**config.mk**
```make
export PLATFORM = asap7
export DESIGN_NAME = sar_scan_sequencer
export DESIGN_NICKNAME = d
export VERILOG_FILES = /design/src/rtl/sar_scan_sequencer.sv
export SDC_FILE = /design/constraint.sdc
export NUM_CORES = 1
export LEC_CHECK = 0
export BUFFER_PORTS_ARGS = -buffer_cell BUFx3_ASAP7_75t_R
export CAP_MARGIN = 20
export CORE_ASPECT_RATIO = 1.5
export CORE_MARGIN = 1
export CORE_UTILIZATION = 56
export CORNER = BC
export CTS_BUF_LIST = BUFx8_ASAP7_75t_R
export DETAILED_ROUTE_END_ITERATION = 16
export GPL_TIMING_DRIVEN = 0
export MAX_ROUTING_LAYER = M5
export PLACE_DENSITY = 0.85
export SLEW_MARGIN = 10
export SYNTH_ARGS = -nofsm -noshare
export SYNTH_HDL_FRONTEND = slang
export SYNTH_SLANG_ARGS = --single-unit
```
**constraint.sdc**
```tcl
# times in ps, capacitances in fF
create_clock -name clk_i -period 227 [get_ports clk_i]
set_clock_uncertainty 5 [all_clocks]
set_input_delay 22.7 -clock clk_i [delete_from_list [all_inputs] [get_ports clk_i]]
set_output_delay 22.7 -clock clk_i [all_outputs]
set_load 2 [all_outputs]
```
**src/rtl/sar_scan_sequencer.sv**
```systemverilog
// Round-robin multi-channel scan controller for a SAR ADC core; optional per-channel averaging under AVERAGE_EN.
// Latency: start pulse SETTLE_CYC+1 cycles after channel select; result valid the cycle after the ready rising edge.
// Backpressure: a pending result holds valid/data/channel stable and no further conversion starts until accepted.
module sar_scan_sequencer #(
    parameter int NUM_CH      = 4,
    parameter int WIDTH       = 16,
    parameter int SETTLE_CYC  = 4,
    parameter int TIMEOUT_CYC = 64
`ifdef AVERAGE_EN
    ,
    parameter int AVG_LOG2    = 2
`endif
    ,
    localparam int CH_W = $clog2(NUM_CH)
) (
    input  logic              clk_i,
    input  logic              rst_i,
    input  logic              en_i,
    input  logic [NUM_CH-1:0] ch_mask_i,
    output logic [CH_W-1:0]   mux_sel_o,
    output logic              sar_start_o,
    input  logic              sar_rdy_i,
    input  logic [WIDTH-1:0]  sar_data_i,
    output logic              res_valid_o,
    input  logic              res_ready_i,
    output logic [WIDTH-1:0]  res_data_o,
    output logic [CH_W-1:0]   res_ch_o,
    output logic              busy_o,
    output logic              err_o
);

    localparam logic [2:0] ST_IDLE   = 3'd0;
    localparam logic [2:0] ST_SELECT = 3'd1;
    localparam logic [2:0] ST_SETTLE = 3'd2;
    localparam logic [2:0] ST_START  = 3'd3;
    localparam logic [2:0] ST_CONV   = 3'd4;
    localparam logic [2:0] ST_OUTPUT = 3'd5;

    // One counter serves both the settle wait and the conversion timeout.
    localparam int CNT_MAX = (SETTLE_CYC > TIMEOUT_CYC) ? SETTLE_CYC : TIMEOUT_CYC;
    localparam int CNT_W   = $clog2(CNT_MAX + 1);
    localparam logic [CNT_W-1:0] SETTLE_LAST = CNT_W'((SETTLE_CYC > 0) ? SETTLE_CYC - 1 : 0);
    localparam logic [CNT_W-1:0] TMO_LAST    = CNT_W'(TIMEOUT_CYC - 1);
    localparam logic [CH_W-1:0]  LAST_CH_RST = CH_W'(NUM_CH - 1);

`ifdef AVERAGE_EN
    localparam int ACC_W = WIDTH + AVG_LOG2;
    localparam int SUB_W = (AVG_LOG2 > 0) ? AVG_LOG2 : 1;
    localparam logic [SUB_W-1:0] SUB_LAST = SUB_W'((1 << AVG_LOG2) - 1);

    logic [ACC_W-1:0] acc;
    logic [ACC_W-1:0] acc_sum;
    logic [SUB_W-1:0] sub;

    assign acc_sum = acc + ACC_W'(sar_data_i);
`endif

    logic [2:0]       state;
    logic [CH_W-1:0]  last_ch;
    logic [CNT_W-1:0] cnt;
    logic             rdy_q;
    logic             rdy_rise;
    logic [CH_W-1:0]  lo_ch;
    logic [CH_W-1:0]  hi_ch;
    logic             hi_found;
    logic [CH_W-1:0]  next_ch;

    assign rdy_rise = sar_rdy_i & ~rdy_q;

    // Lowest set bit above last_ch, falling back to the lowest set bit overall (wrap).
    always_comb begin
        lo_ch    = '0;
        hi_ch    = '0;
        hi_found = 1'b0;
        for (int i = NUM_CH - 1; i >= 0; i--) begin
            if (ch_mask_i[i]) begin
                lo_ch = CH_W'(i);
                if (CH_W'(i) > last_ch) begin
                    hi_ch    = CH_W'(i);
                    hi_found = 1'b1;
                end
            end
        end
    end

    assign next_ch = hi_found ? hi_ch : lo_ch;

    assign sar_start_o = (state == ST_START);
    assign res_valid_o = (state == ST_OUTPUT);
    assign busy_o      = (state != ST_IDLE);

    always_ff @(posedge clk_i) begin
        if (rst_i) begin
            state      <= ST_IDLE;
            last_ch    <= LAST_CH_RST;
            cnt        <= '0;
            rdy_q      <= 1'b0;
            mux_sel_o  <= '0;
            res_data_o <= '0;
            res_ch_o   <= '0;
            err_o      <= 1'b0;
`ifdef AVERAGE_EN
            acc        <= '0;
            sub        <= '0;
`endif
        end else begin
            rdy_q <= sar_rdy_i;
            case (state)
                ST_IDLE: begin
                    if (en_i && (|ch_mask_i)) begin
                        state <= ST_SELECT;
                    end
                end
                ST_SELECT: begin
                    if (!(|ch_mask_i)) begin
                        state <= ST_IDLE;
                    end else begin
                        mux_sel_o <= next_ch;
                        last_ch   <= next_ch;
                        cnt       <= '0;
`ifdef AVERAGE_EN
                        acc       <= '0;
                        sub       <= '0;
`endif
                        state     <= (SETTLE_CYC == 0) ? ST_START : ST_SETTLE;
                    end
                end
                ST_SETTLE: begin
                    if (cnt == SETTLE_LAST) begin
                        state <= ST_START;
                    end else begin
                        cnt <= cnt + 1'b1;
                    end
                end
                ST_START: begin
                    cnt   <= '0;
                    state <= ST_CONV;
                end
                ST_CONV: begin
                    if (rdy_rise) begin
`ifdef AVERAGE_EN
                        acc <= acc_sum;
                        if (sub == SUB_LAST) begin
                            res_data_o <= WIDTH'(acc_sum >> AVG_LOG2);
                            res_ch_o   <= mux_sel_o;
                            state      <= ST_OUTPUT;
                        end else begin
                            sub   <= sub + 1'b1;
                            state <= ST_START;
                        end
`else
                        res_data_o <= sar_data_i;
                        res_ch_o   <= mux_sel_o;
                        state      <= ST_OUTPUT;
`endif
                    end else if (cnt == TMO_LAST) begin
                        // Channel is dropped; the sticky flag is the only trace of it.
                        err_o <= 1'b1;
                        state <= en_i ? ST_SELECT : ST_IDLE;
                    end else begin
                        cnt <= cnt + 1'b1;
                    end
                end
                ST_OUTPUT: begin
                    if (res_ready_i) begin
                        state <= en_i ? ST_SELECT : ST_IDLE;
                    end
                end
                default: state <= ST_IDLE;
            endcase
        end
    end

endmodule

```
* Word-level counts from Yosys, hierarchy flattened
Index checks and enable logic that the tools add are counted.
** Cells by class
- Magnitude comparators :: 3
- Reduce and logical (&&, ||, !) cells :: 10
- Mux-type cells :: 30
- Add/subtract/negate cells :: 1
- Equality and inequality tests :: 15
- Bitwise operators :: 3
** Operators with widths (number)
- 2-to-1 mux 7 bit :: 4
- one-hot mux 7 bit (4 select lines) :: 1
- 2-to-1 mux 2 bit :: 12
- one-hot mux 3 bit (6 select lines) :: 1
- 2-to-1 mux 3 bit :: 5
- != test 2 bit (second input constant) :: 6
- adder 7 x 1 -> 7 bit (second input constant) :: 1
- equality test 7 x 2 -> 1 bit (second input constant) :: 1
- equality test 7 x 6 -> 1 bit (second input constant) :: 1
- 2-to-1 mux 1 bit :: 7
- equality test 3 x 2 -> 1 bit (second input constant) :: 2
- equality test 3 bit (second input constant) :: 2
- AND reduction 5 bit :: 1
- > comparator 2 bit (first input constant) :: 2
- AND reduction 2 bit :: 2
- AND reduction 4 bit :: 1
- nonzero test 4 bit :: 1
- OR reduction 4 bit :: 1
- equality test 3 x 1 -> 1 bit (second input constant) :: 1
- logical NOT 3 bit :: 1
- != test 3 bit (second input constant) :: 1
- AND reduction 3 bit :: 1
- nonzero test 3 bit :: 1
- > comparator 1 x 2 -> 1 bit (first input constant) :: 1
- other kinds (4) :: 5
** Word-level totals
- Input port bits :: 25
- Register bits after elaboration :: 34
- Word-level logic and storage cells :: 70

* Depth between registers and ports, before layout
Gate-level depths: netlist (run 1).
- Depth in word-level cells :: 8
- Depth in mapped cells :: 7
- Gate-level depth less buffers :: 5

* Worst setup path after synthesis (run 1)
OpenSTA, ideal clock, no wires.
- Path type :: register to register
- From :: register cnt[3]
- To :: register cnt[1]
- Arrival :: 181.1 ps
- Stages on the path, launching flop included :: 6
- Period minus slack after synthesis :: 201.5 ps
- Path buffers :: 0
- Path slack :: 25.5 ps
- Cell sequence :: DFFHQNx1 -> OR5x2 -> NOR2x2 -> AND5x2 -> OR3x4 -> AO32x1
** Between the ends
- Word-level cells in the longest chain between the ends :: 3
- Elaborated cells between the ends (all ways) :: 5
** RTL lines
- start: declaration :: line 60 : logic [CNT_W-1:0] cnt;
- start signal: assignment :: line 132 : cnt <= cnt + 1'b1;
- start signal: assignment :: line 161 : cnt <= cnt + 1'b1;
- equality test 7 x 6 -> 1 bit or equality test 7 x 2 -> 1 bit (tied branches) :: line 156, 129
- != test 2 bit (no line)
- AND reduction 5 bit (no line) *
Mark *: on every way between the ends. The rest lies on a longest branch, timed or not.
A chain may end at the register's enable or synchronous reset.

* Worst setup path after layout (run 1)
- From :: register cnt[0]
- To :: register cnt[2]
** Between the ends
- Word-level cells in the longest chain between the ends :: 4
- Elaborated cells between the ends (all ways) :: 10
** RTL lines
- adder 7 x 1 -> 7 bit :: line 132, 161
- 2-to-1 mux 7 bit :: line 156 : end else if (cnt == TMO_LAST) begin
- 2-to-1 mux 7 bit :: line 140 : if (rdy_rise) begin
- one-hot mux 7 bit (4 select lines) :: line 108 : case (state)
Several ways; a longest one is shown, not always the timed one. The select of a mux whose other input is x is not followed.

==> results of run 1 <==
## cell usage after synthesis (2+ instances only)
cell type	number	area share, %
AND2x2	6	2.0
AND3x1	9	3.0
AND4x1	4	1.6
AO21x1	6	2.0
AO32x1	4	1.8
AOI211x1	2	1.3
AOI21x1	2	0.90
BUFx2	7	2.0
BUFx6f	3	1.7
DFFHQNx1	34	38
INVx1	39	6.6
NAND2x1	26	8.8
NOR2x1	8	2.7
OA211x2	22	9.9
OA21x2	6	2.4
OAI21x1	3	1.3
OR3x1	10	3.4
OR3x4	3	1.5
OR4x1	2	0.79
## worst paths after layout
| check | endpoint | slack, ps | cells after the start |
|---|---|---|---|
| setup / recovery | cnt[2] | 18 | 5 |
| hold / removal | res_data_o[9] | 1 | 2 |
| setup reg to reg | cnt[2] | 18 | 5 |
| hold reg to reg | mux_sel_o[0] | 36 | 1 |
## sequential cells by signal, indices dropped and copies added, names as in the netlist
signal	count
state	3
cnt	7
rdy_q	1
res_data_o	16
last_ch	2
mux_sel_o	2
err_o	1
res_ch_o	2
## area by class of cell
type,count,area (um^2),share of cell area (%)
Timing Repair Buffer,49,4.26,12.9
Clock inverter,2,0.102,0.308
Multi-Input combinational cell,125,13.2,39.8
Tap cell,60,1.75,5.28
Sequential cell,34,9.91,29.9
Inverter,39,1.71,5.15
Clock buffer,6,1.05,3.17
Buffer,12,1.15,3.48
## metal layers
| metal | vias to the layer above | part of all wire (%) | GRT usage, % |
|---|---|---|---|
| M1 | 818 | - | - |
| M2 | 1036 | 37 | 15.6 |
| M3 | 95 | 49 | 15.3 |
| M4 | 28 | 7.7 | 2.42 |
| M5 | 0 | 5.8 | 3.68 |
| M6 | 0 | 0 | - |
| M7 | - | 0 | - |
## placed cells by master (no fill, tap or decap), drive strengths merged
cell type / n
OA21: 6
AND2: 6
NOR3: 2
AOI211: 2
AO32: 4
OR3: 14
AO21: 6
INV: 41
AO221: 1
OR2: 1
OAI21: 3
DFFHQN: 34
AND4: 5
OR5: 1
AND3: 9
BUF: 67
OA211: 22
XOR2: 1
OR4: 2
AOI21: 2
AND5: 2
NOR2: 9
NAND2: 26
NAND3: 1
## worst max-delay path: stages (launching register included)
cell and delay [ps]:
DFFHQNx1 52, OR5x2 49, NOR2x2 11, AND5x2 41, NOR3x2 20, AO32x1 26
## cells by family after synthesis
kind of cell           count (synthesis)
flip-flops                            34
AO/OA/AOI/OAI                         46
AND/OR/NAND/NOR                       78
XOR/XNOR                               1
buffers and inverters                 51
## metrics by stage
| step | hold WS [ps] | utilization, % | instances | area, um^2 |
|---|---|---|---|---|
| 2_1_floorplan | 20.7 | - | 210 | 26.0 |
| 3_3_place_gp | 33.3 | 71.3 | 317 | 31.8 |
| 3_5_place_dp | 33.5 | 71.3 | 317 | 31.8 |
| 4_1_cts | 1.01 | 74.2 | 327 | 33.1 |
| 5_1_grt | 0.453 | 74.2 | 327 | 33.1 |
| 6_report | 1.28 | 74.2 | 327 | 33.1 |
## power groups by stage
stage	Sequential [mW]	Clock, mW	Combinational, mW
final	0.326	0.202	0.429
after global routing	0.329	0.210	0.448
after CTS	0.326	0.203	0.431
after detailed placement	0.333	0	0.429
after global placement	0.333	0	0.426
after floorplan	0.330	0	0.351
==> results.md, run 1 <==
* Main combinational cell family by area after synthesis: simple AND/OR/NAND/NOR gates
* XOR/XNOR share of the synthesized area at 0.618%
* Post-synthesis sequential area ratio at 38.2%
* Syn_nets at 235
* Simple-gate share of the synthesized area at 29.9%
* Post-cts sizing count at 0
* Longest Clk Path Bufs at 2
* Worst Path Max Fanout at 8
* Post-Synthesis Cell Area at 26.0 um^2
* Tot GR Track Use at 9.89%
* Initial DRT Pass Iterations at 4
* P_int at 0.644 mW
* Worst Min Path Start: sar_data_i[9]
* M3 Routed Length at 230 um
* Vias at 1977
* Clock Pin Slew Worst Setup and Hold Paths at 11 ps
* Largest net degree at the start of global routing at 11
* Post-route setup slack at 17.8 ps
* ANT nets after route at 0
* Die height at 10.3 um
* WL M4 at 36 um
* Buffers added on ports at 47
* Post-CTS Repair Setup Buffers at 0
* Starting density of the core at 58.2%
* IO Count at 49
* Asr flop ratio synth at 0%
* Worst reg2reg path startpoint: cnt[0]
* Adder-cell area share of the yosys netlist at 0%
* Syn Area/Cell at 0.124 um^2
* Max_slew headroom at 86.6%
* PnR Total Power at 0.957 mW
* WS Path Type: reg -> reg
* CP endpoint kind: flip-flop
* Final WL at 466 um
* Pwr/cell area at 28900 nW/um^2
* Flop pwr share at 34.1%
* DR vias/cell at 6.05
* Remaining DRCs at 0
* Nets at 291
* Final Hold Fails at 0
* # diodes at 0
* Worst Tran Pin Value at 42.9 ps
* Yosys reg bits at 34
* Placement Rows at 30
* CP required at 255 ps
* Clock share of power at 21.1%
* Drt initial violations at 33
* Gate power share at 44.9%
* Startpoint Class: flip-flop
* Routed WL per cell at 1.43 um
* Psw at 0.313 mW
* Share of layout cells above drive strength 1 at 42.3%
* Sw Share at 32.7%
* Minimum clock period at 209 ps
* Synth Warn # at 1
* Die Wd at 7.56 um
* Latest clock arrival within the worst-skew pair at 36 ps
* Clock Sinks at 34
* Peak supply drop at 11800 uV
* RSZ-0062 raised after global routing: no
* Critical path arrival at 237 ps
* Post-synthesis compound-gate area fraction at 20.2%
* First-pass GRT wire length at 792 um
* Vias in the first global route at 1894
* Area growth from synthesis to final layout at 27.6%
* Synth Instances at 210
* Inserted Clock Buffers at 5
* Pins Over Slew Limit at 0
* Pre-CTS setup slack at 14.6 ps
* TritonCTS clock tree: built
* Predominant post-synthesis flop cell: DFFHQNx1
* Max Cap Violations at 0
* Hold crit path type: in -> reg
* Final period utilization at 92.2%
* CORE AREA at 44.6 um^2
* Total Die Area at 78.1 um^2
* HPWL after DPL at 355 um
* Hold Buf Count CTS at 2
* Setup TNS at 0 ps
* Endpoints failing setup at 0
* WL M2 at 172 um
* P_leak at 21.9 nW
* Placer Congestion at 0.557
* H-tree depth at 2
* Maximum clock frequency at 4780 MHz
* Crit path from: cnt[0]
* GRT overflow at 0
* Unique masters post-synth at 33
* Status: finished, final reports clean
* Root Buffer: BUFx8
* Fillcell total at 233
Power figures use the tool's default switching activity.
==> inputs of run 2 (changes only) <==
--- a/config.mk
+++ b/config.mk
@@ -9,13 +9,14 @@
 export CAP_MARGIN = 20
 export CORE_ASPECT_RATIO = 1.5
 export CORE_MARGIN = 1
-export CORE_UTILIZATION = 56
+export CORE_UTILIZATION = 50
 export CORNER = BC
 export CTS_BUF_LIST = BUFx8_ASAP7_75t_R
+export CTS_CLUSTER_DIAMETER = 5
 export DETAILED_ROUTE_END_ITERATION = 16
 export GPL_TIMING_DRIVEN = 0
 export MAX_ROUTING_LAYER = M5
-export PLACE_DENSITY = 0.85
+export PLACE_DENSITY = 0.77
 export SLEW_MARGIN = 10
 export SYNTH_ARGS = -nofsm -noshare
 export SYNTH_HDL_FRONTEND = slang
==> run 2 against run 1 <==
Global-route usage about the same; sequential power about the same; register-to-register slack about the same; wire length up 6.4%; setup slack worse by 0.36 ps; clock power up 3%; non-clock buffer count unchanged; critical path type unchanged; largest cell class unchanged.
==> results.md, run 2 (synthesis results as in run 1) <==
* Fillcell total at 263 (+13%)
* Area growth from synthesis to final layout at 28.2%
* Crit path from: cnt[0]
* Placer Congestion at 0.550 (-1.3%)
* Post-route setup slack at 17.4 ps (-0.361 ps)
* Placement Rows at 32 (+6.7%)
* HPWL after DPL at 380 um (+7.2%)
* Inserted Clock Buffers at 5 (unchanged)
* WS Path Type: reg -> reg
* Die height at 10.8 um (+4.7%)
* RSZ-0062 raised after global routing: no
* Clock Pin Slew Worst Setup and Hold Paths at 12 ps (about the same)
* GRT overflow at 0 (unchanged)
* Final hold slack at 0.649 ps (-0.635 ps)
* Latest clock arrival within the worst-skew pair at 36 ps (about the same)
* Max Cap Violations at 0 (unchanged)
* Drt initial violations at 29 (-12%)
* P_leak at 21.9 nW (+0.22%)
* Initial DRT Pass Iterations at 2 (-2)
* CP endpoint kind: flip-flop
* Bufs and invs on worst path at 0 (unchanged)
* Minimum clock period at 210 ps (+0.361 ps)
* Critical path arrival at 238 ps (about the same)
* Status: finished, final reports clean
* Longest Clk Path Bufs at 2 (unchanged)
* IO Count at 49 (unchanged)
* Most frequent cells in the layout: BUFx3 (48), INVx1 (39), DFFHQNx1 (34)
* Pre-CTS setup slack at 15.0 ps (+0.360 ps)
* Final period utilization at 92.3% (+0.16 points)
* H-tree depth at 2 (unchanged)
* DR vias/cell at 5.98 (-1.2%)
* Largest net degree at the start of global routing at 12 (+1)
* Slowest stage cell, crit path: DFFHQNx1
* Number of flip-flops in the largest register at 16 (unchanged)
* Remaining DRCs at 0 (unchanged)
* Worst Tran Pin Value at 42.6 ps (-0.370 ps)
* Share of layout cells above drive strength 1 at 42.7% (+0.37 points)
* Peak supply drop at 15100 uV (+28%)
* Maximum clock frequency at 4770 MHz (-0.17%)
* CORE AREA at 50.4 um^2 (+13%)
* Die Wd at 7.88 um (+4.3%)
* Routed WL per cell at 1.50 um (+5.2%)
* TritonCTS clock tree: built
* Pins Over Slew Limit at 0 (unchanged)
* Vias in the first global route at 1900 (+0.32%)
* R2R depth at 5 (unchanged)
* Top reg by flops: res_data_o
* ANT nets after route at 0 (unchanged)
* Final WL at 496 um (+6.4%)
* R2R Setup Slk at 17 ps (about the same)
* M3 Routed Length at 253 um (+10%)
* Vias at 1978 (+0.051%)
* Hold crit path type: in -> reg
* Worst reg2reg path startpoint: cnt[0]
* CP required at 255 ps (about the same)
* Pwr/cell area at 29000 nW/um^2 (+0.36%)
* Worst Path Max Fanout at 8 (unchanged)
* Crit-path max cell delay at 52 ps (about the same)
* CP Cell Sequence: OR5x2, NOR2x2, AND5x2, NOR3x2, AO32x1
* Startpoint Class: flip-flop
* Tot GR Track Use at 9.89% (about the same)
* First-pass GRT wire length at 811 um (+2.4%)
* WL M4 at 37 um (+2.8%)
* Crit path depth at 5 (unchanged)
* Starting density of the core at 51.5% (-6.7 points)
* Nets at 291 (unchanged)
* Crit Reg-Reg Endpoint: cnt[1]
* Worst hold path depth at 2 (unchanged)
* Clock Sinks at 34 (unchanged)
* Worst setup endpoint: cnt[1]
* Worst path top cell family by delay: simple AND/OR/NAND/NOR gates
* Max_slew headroom at 86.7% (+0.12 points)
* Endpoints failing setup at 0 (unchanged)
* Total Die Area at 85.3 um^2 (+9.2%)
* Root Buffer: BUFx8
* Final Hold Fails at 0 (unchanged)
* Buffers added on ports at 47 (unchanged)
* Setup TNS at 0 ps (unchanged)
* Largest regs: res_data_o: 16 flops, cnt: 7 flops, state: 3 flops
* Most common cell after layout, fill and taps aside: BUFx3
* PnR Total Power at 0.965 mW (+0.85%)
* # diodes at 0 (unchanged)
* WL M2 at 181 um (+5.2%)
* Post-CTS Repair Setup Buffers at 0 (unchanged)
## run 2: cell types whose count changed in the layout (fill, tap and decap cells not counted)
cell	previous run	this run
INVx1	40	39
INVx4	0	1
## run 2: cell type report
type                            count  area [um^2]  share of cell area (%)
Buffer                             12         1.15                    3.46
Clock buffer                        6         1.05                    3.16
Multi-Input combinational cell    125         13.2                    39.6
Timing Repair Buffer               49         4.26                    12.8
Inverter                           39         1.71                    5.13
Tap cell                           64         1.87                    5.61
Sequential cell                    34         9.91                    29.8
Clock inverter                      2        0.146                   0.438
## run 2: what timing repair did
action,in CTS,in global routing
hold buffers,2,0
resized for setup,0,0
endpoints found under the setup margin,0,0
hold endpoints to repair,3,0
## run 2: worst min-delay path by stage
stage,start,to,slack [ps]
after floorplan,sar_rdy_i,rdy_q,21
after global placement,sar_rdy_i,rdy_q,33
after detailed placement,sar_rdy_i,rdy_q,34
after CTS,sar_data_i[12],res_data_o[12],0.6
after global routing,sar_data_i[14],res_data_o[14],0.3
final,sar_data_i[12],res_data_o[12],0.6
## run 2: metrics by stage
stage               instances  area (um^2)  utilization, %
global placement          321         31.9            63.4
global route              331         33.3            66.0
detailed placement        321         31.9            63.4
CTS                       331         33.3            66.0
floorplan                 210         26.0               -
finish                    331         33.3            66.0
## run 2: where the power goes
part / total (mW) / switching (mW) / internal [mW]
combinational: 0.432 / 0.202 / 0.229
clock: 0.208 / 0.0847 / 0.123
sequential: 0.326 / 0.0323 / 0.293
total: 0.965 / 0.319 / 0.646
## run 2: routing by layer
metal  part of all wire, %  vias up  GRT usage (%)
M1                       -      818              -
M2                      36     1043           14.3
M3                      51       87           16.7
M4                     7.5       30           2.83
M5                     4.8        0           2.90
M6                       0        0              -
M7                       0        -              -
==> inputs of run 3 (changes only) <==
--- a/config.mk
+++ b/config.mk
@@ -15,6 +15,7 @@
 export CTS_CLUSTER_DIAMETER = 5
 export DETAILED_ROUTE_END_ITERATION = 16
 export GPL_TIMING_DRIVEN = 0
+export HOLD_SLACK_MARGIN = 12.0
 export MAX_ROUTING_LAYER = M5
 export PLACE_DENSITY = 0.77
 export SLEW_MARGIN = 10
==> run 3 against run 2 <==
Non-clock buffer count up 19; power grew 0.80%; core utilization grew 2.7 points; sequential cell count unchanged; setup slack better by 0.18 ps; critical path type unchanged; critical endpoint unchanged; highest routed layer unchanged.
==> results.md, run 3 (synthesis results as in run 1) <==
* Most common cell after layout, fill and taps aside: BUFx3
* TritonCTS clock tree: built
* Hold crit path type: in -> reg
* Final WL at 525 um (+5.8%)
* Area growth from synthesis to final layout at 33.5%
* Endpoints failing setup at 0 (unchanged)
* Peak supply drop at 15200 uV (+0.51%)
* Initial DRT Pass Iterations at 3 (+1)
* Nets at 310 (+6.5%)
* Worst Tran Pin Value at 42.3 ps (-0.214 ps)
* Setup TNS at 0 ps (unchanged)
* Most frequent cells in the layout: BUFx3 (48), INVx1 (39), DFFHQNx1 (34)
* DR vias/cell at 5.76 (-3.7%)
* Largest net degree at the start of global routing at 12 (unchanged)
* Crit Reg-Reg Endpoint: cnt[1]
* Buffers added on ports at 47 (unchanged)
* Die Wd at 7.88 um (unchanged)
* Share of layout cells above drive strength 1 at 46.5% (+3.8 points)
* Finished Layout Cells at 350 (+5.7%)
* WL M4 at 36 um (-2.7%)
* Final period utilization at 92.2% (about the same)
* Longest Clk Path Bufs at 2 (unchanged)
* Worst Path Max Fanout at 8 (unchanged)
* Fillcell total at 246 (-6.5%)
* Placed inst area at 31.9 um^2 (unchanged)
* First-pass GRT wire length at 857 um (+5.7%)
* GRT overflow at 0 (unchanged)
* Clock Pin Slew Worst Setup and Hold Paths at 12 ps (about the same)
* Worst reg2reg path startpoint: cnt[0]
* Final hold slack at 12.8 ps (+12.2 ps)
* Pins Over Slew Limit at 0 (unchanged)
* CP Cell Sequence: OR5x2, NOR2x2, AND5x2, NOR3x2, AO32x1
* Vias at 2015 (+1.9%)
* R2R depth at 5 (unchanged)
* Critical path arrival at 238 ps (about the same)
* Placer Congestion at 0.550 (unchanged)
* Number of flip-flops in the largest register at 16 (unchanged)
* Remaining DRCs at 0 (unchanged)
* R2R Setup Slk at 18 ps (about the same)
* Status: finished, final reports clean
* P_leak at 22.7 nW (+3.8%)
* Vias in the first global route at 2023 (+6.5%)
* Bufs and invs on worst path at 0 (unchanged)
* Total Die Area at 85.3 um^2 (unchanged)
* Die height at 10.8 um (unchanged)
* Routed WL per cell at 1.50 um (+0.10%)
* RSZ-0062 raised after global routing: no
* Maximum clock frequency at 4780 MHz (about the same)
* Max Cap Violations at 0 (unchanged)
* Top reg by flops: res_data_o
* Worst path top cell family by delay: simple AND/OR/NAND/NOR gates
* Drt initial violations at 43 (+48%)
* Tot GR Track Use at 10.5% (+0.58 points)
* CP endpoint kind: flip-flop
* CP required at 255 ps (about the same)
* Crit-path max cell delay at 51 ps (about the same)
* M3 Routed Length at 274 um (+8.3%)
* Max_slew headroom at 86.8% (about the same)
* CORE AREA at 50.4 um^2 (unchanged)
* Placement Rows at 32 (unchanged)
* HPWL after DPL at 380 um (unchanged)
* Clock Sinks at 34 (unchanged)
* IO Count at 49 (unchanged)
* ANT nets after route at 0 (unchanged)
* WL M2 at 185 um (+2.2%)
* Post-route setup slack at 17.6 ps (+0.182 ps)
* Slowest stage cell, crit path: DFFHQNx1
* Final Hold Fails at 0 (unchanged)
* WS Path Type: reg -> reg
* Minimum clock period at 209 ps (-0.182 ps)
* Root Buffer: BUFx8
* Inserted Clock Buffers at 5 (unchanged)
* H-tree depth at 2 (unchanged)
* Crit path from: cnt[0]
* Pre-CTS setup slack at 15.0 ps (unchanged)
* Inst Count DP at 321 (unchanged)
* Largest regs: res_data_o: 16 flops, cnt: 7 flops, state: 3 flops
* Final Util at 68.8% (+2.7 points)
* # diodes at 0 (unchanged)
* Post-CTS Repair Setup Buffers at 0 (unchanged)
* PnR Total Power at 0.973 mW (+0.80%)
* Worst setup endpoint: cnt[1]
* Startpoint Class: flip-flop
* Crit path depth at 5 (unchanged)
* Latest clock arrival within the worst-skew pair at 36 ps (about the same)
* Pwr/cell area at 28100 nW/um^2 (-3.2%)
* Starting density of the core at 51.5% (unchanged)
* Fin area at 34.7 um^2 (+4.2%)
[run 3: cell count changes in the layout (fill, tap and decap cells not counted), sizes merged]
| cell | delta |
|---|---|
| BUF | +19 |
[run 3: worst min path at each step]
stage                    from        endpoint  slack, ps  depth (start not counted)
2_1_floorplan       sar_rdy_i           rdy_q         21                          1
3_3_place_gp        sar_rdy_i           rdy_q         33                          2
3_5_place_dp        sar_rdy_i           rdy_q         34                          2
4_1_cts        sar_data_i[15]  res_data_o[15]         13                          3
5_1_grt         sar_data_i[9]   res_data_o[9]         13                          3
6_report       sar_data_i[12]  res_data_o[12]         13                          3
[run 3: power breakdown]
part / leakage, nW / internal [mW] / switching, mW
clock network: 1.01 / 0.123 / 0.0851
registers: 5.51 / 0.293 / 0.0324
logic: 16.2 / 0.235 / 0.204
[run 3: worst min-delay path, delay by kind of cell]
| kind | cells | cell delay, ps |
|---|---|---|
| buf+inv | 2 | 22 |
| compound gates | 1 | 21 |
[run 3: timing repair]
action                                 in CTS  in global routing
resized for setup                           0                  0
setup endpoints to repair                   0                  0
hold buffers                               21                  0
endpoints found under the hold margin      21                  0
[run 3: cell type report]
type	instances	area, um^2	share of cell area [%]
clock buffers	6	1.05	3.03
repair buffers	68	5.64	16.3
multi-input cells	125	13.2	38.0
well taps	64	1.87	5.38
inverters	39	1.71	4.92
flip-flops and latches	34	9.91	28.6
clock inverters	2	0.146	0.421
plain buffers	12	1.15	3.32
[run 3: routing by layer]
metal / GRT usage, % / part of all wire (%)
M2: 14.9 / 35
M3: 18.0 / 52
M4: 2.63 / 6.9
M5: 3.26 / 5.5
M6: - / 0
M7: - / 0
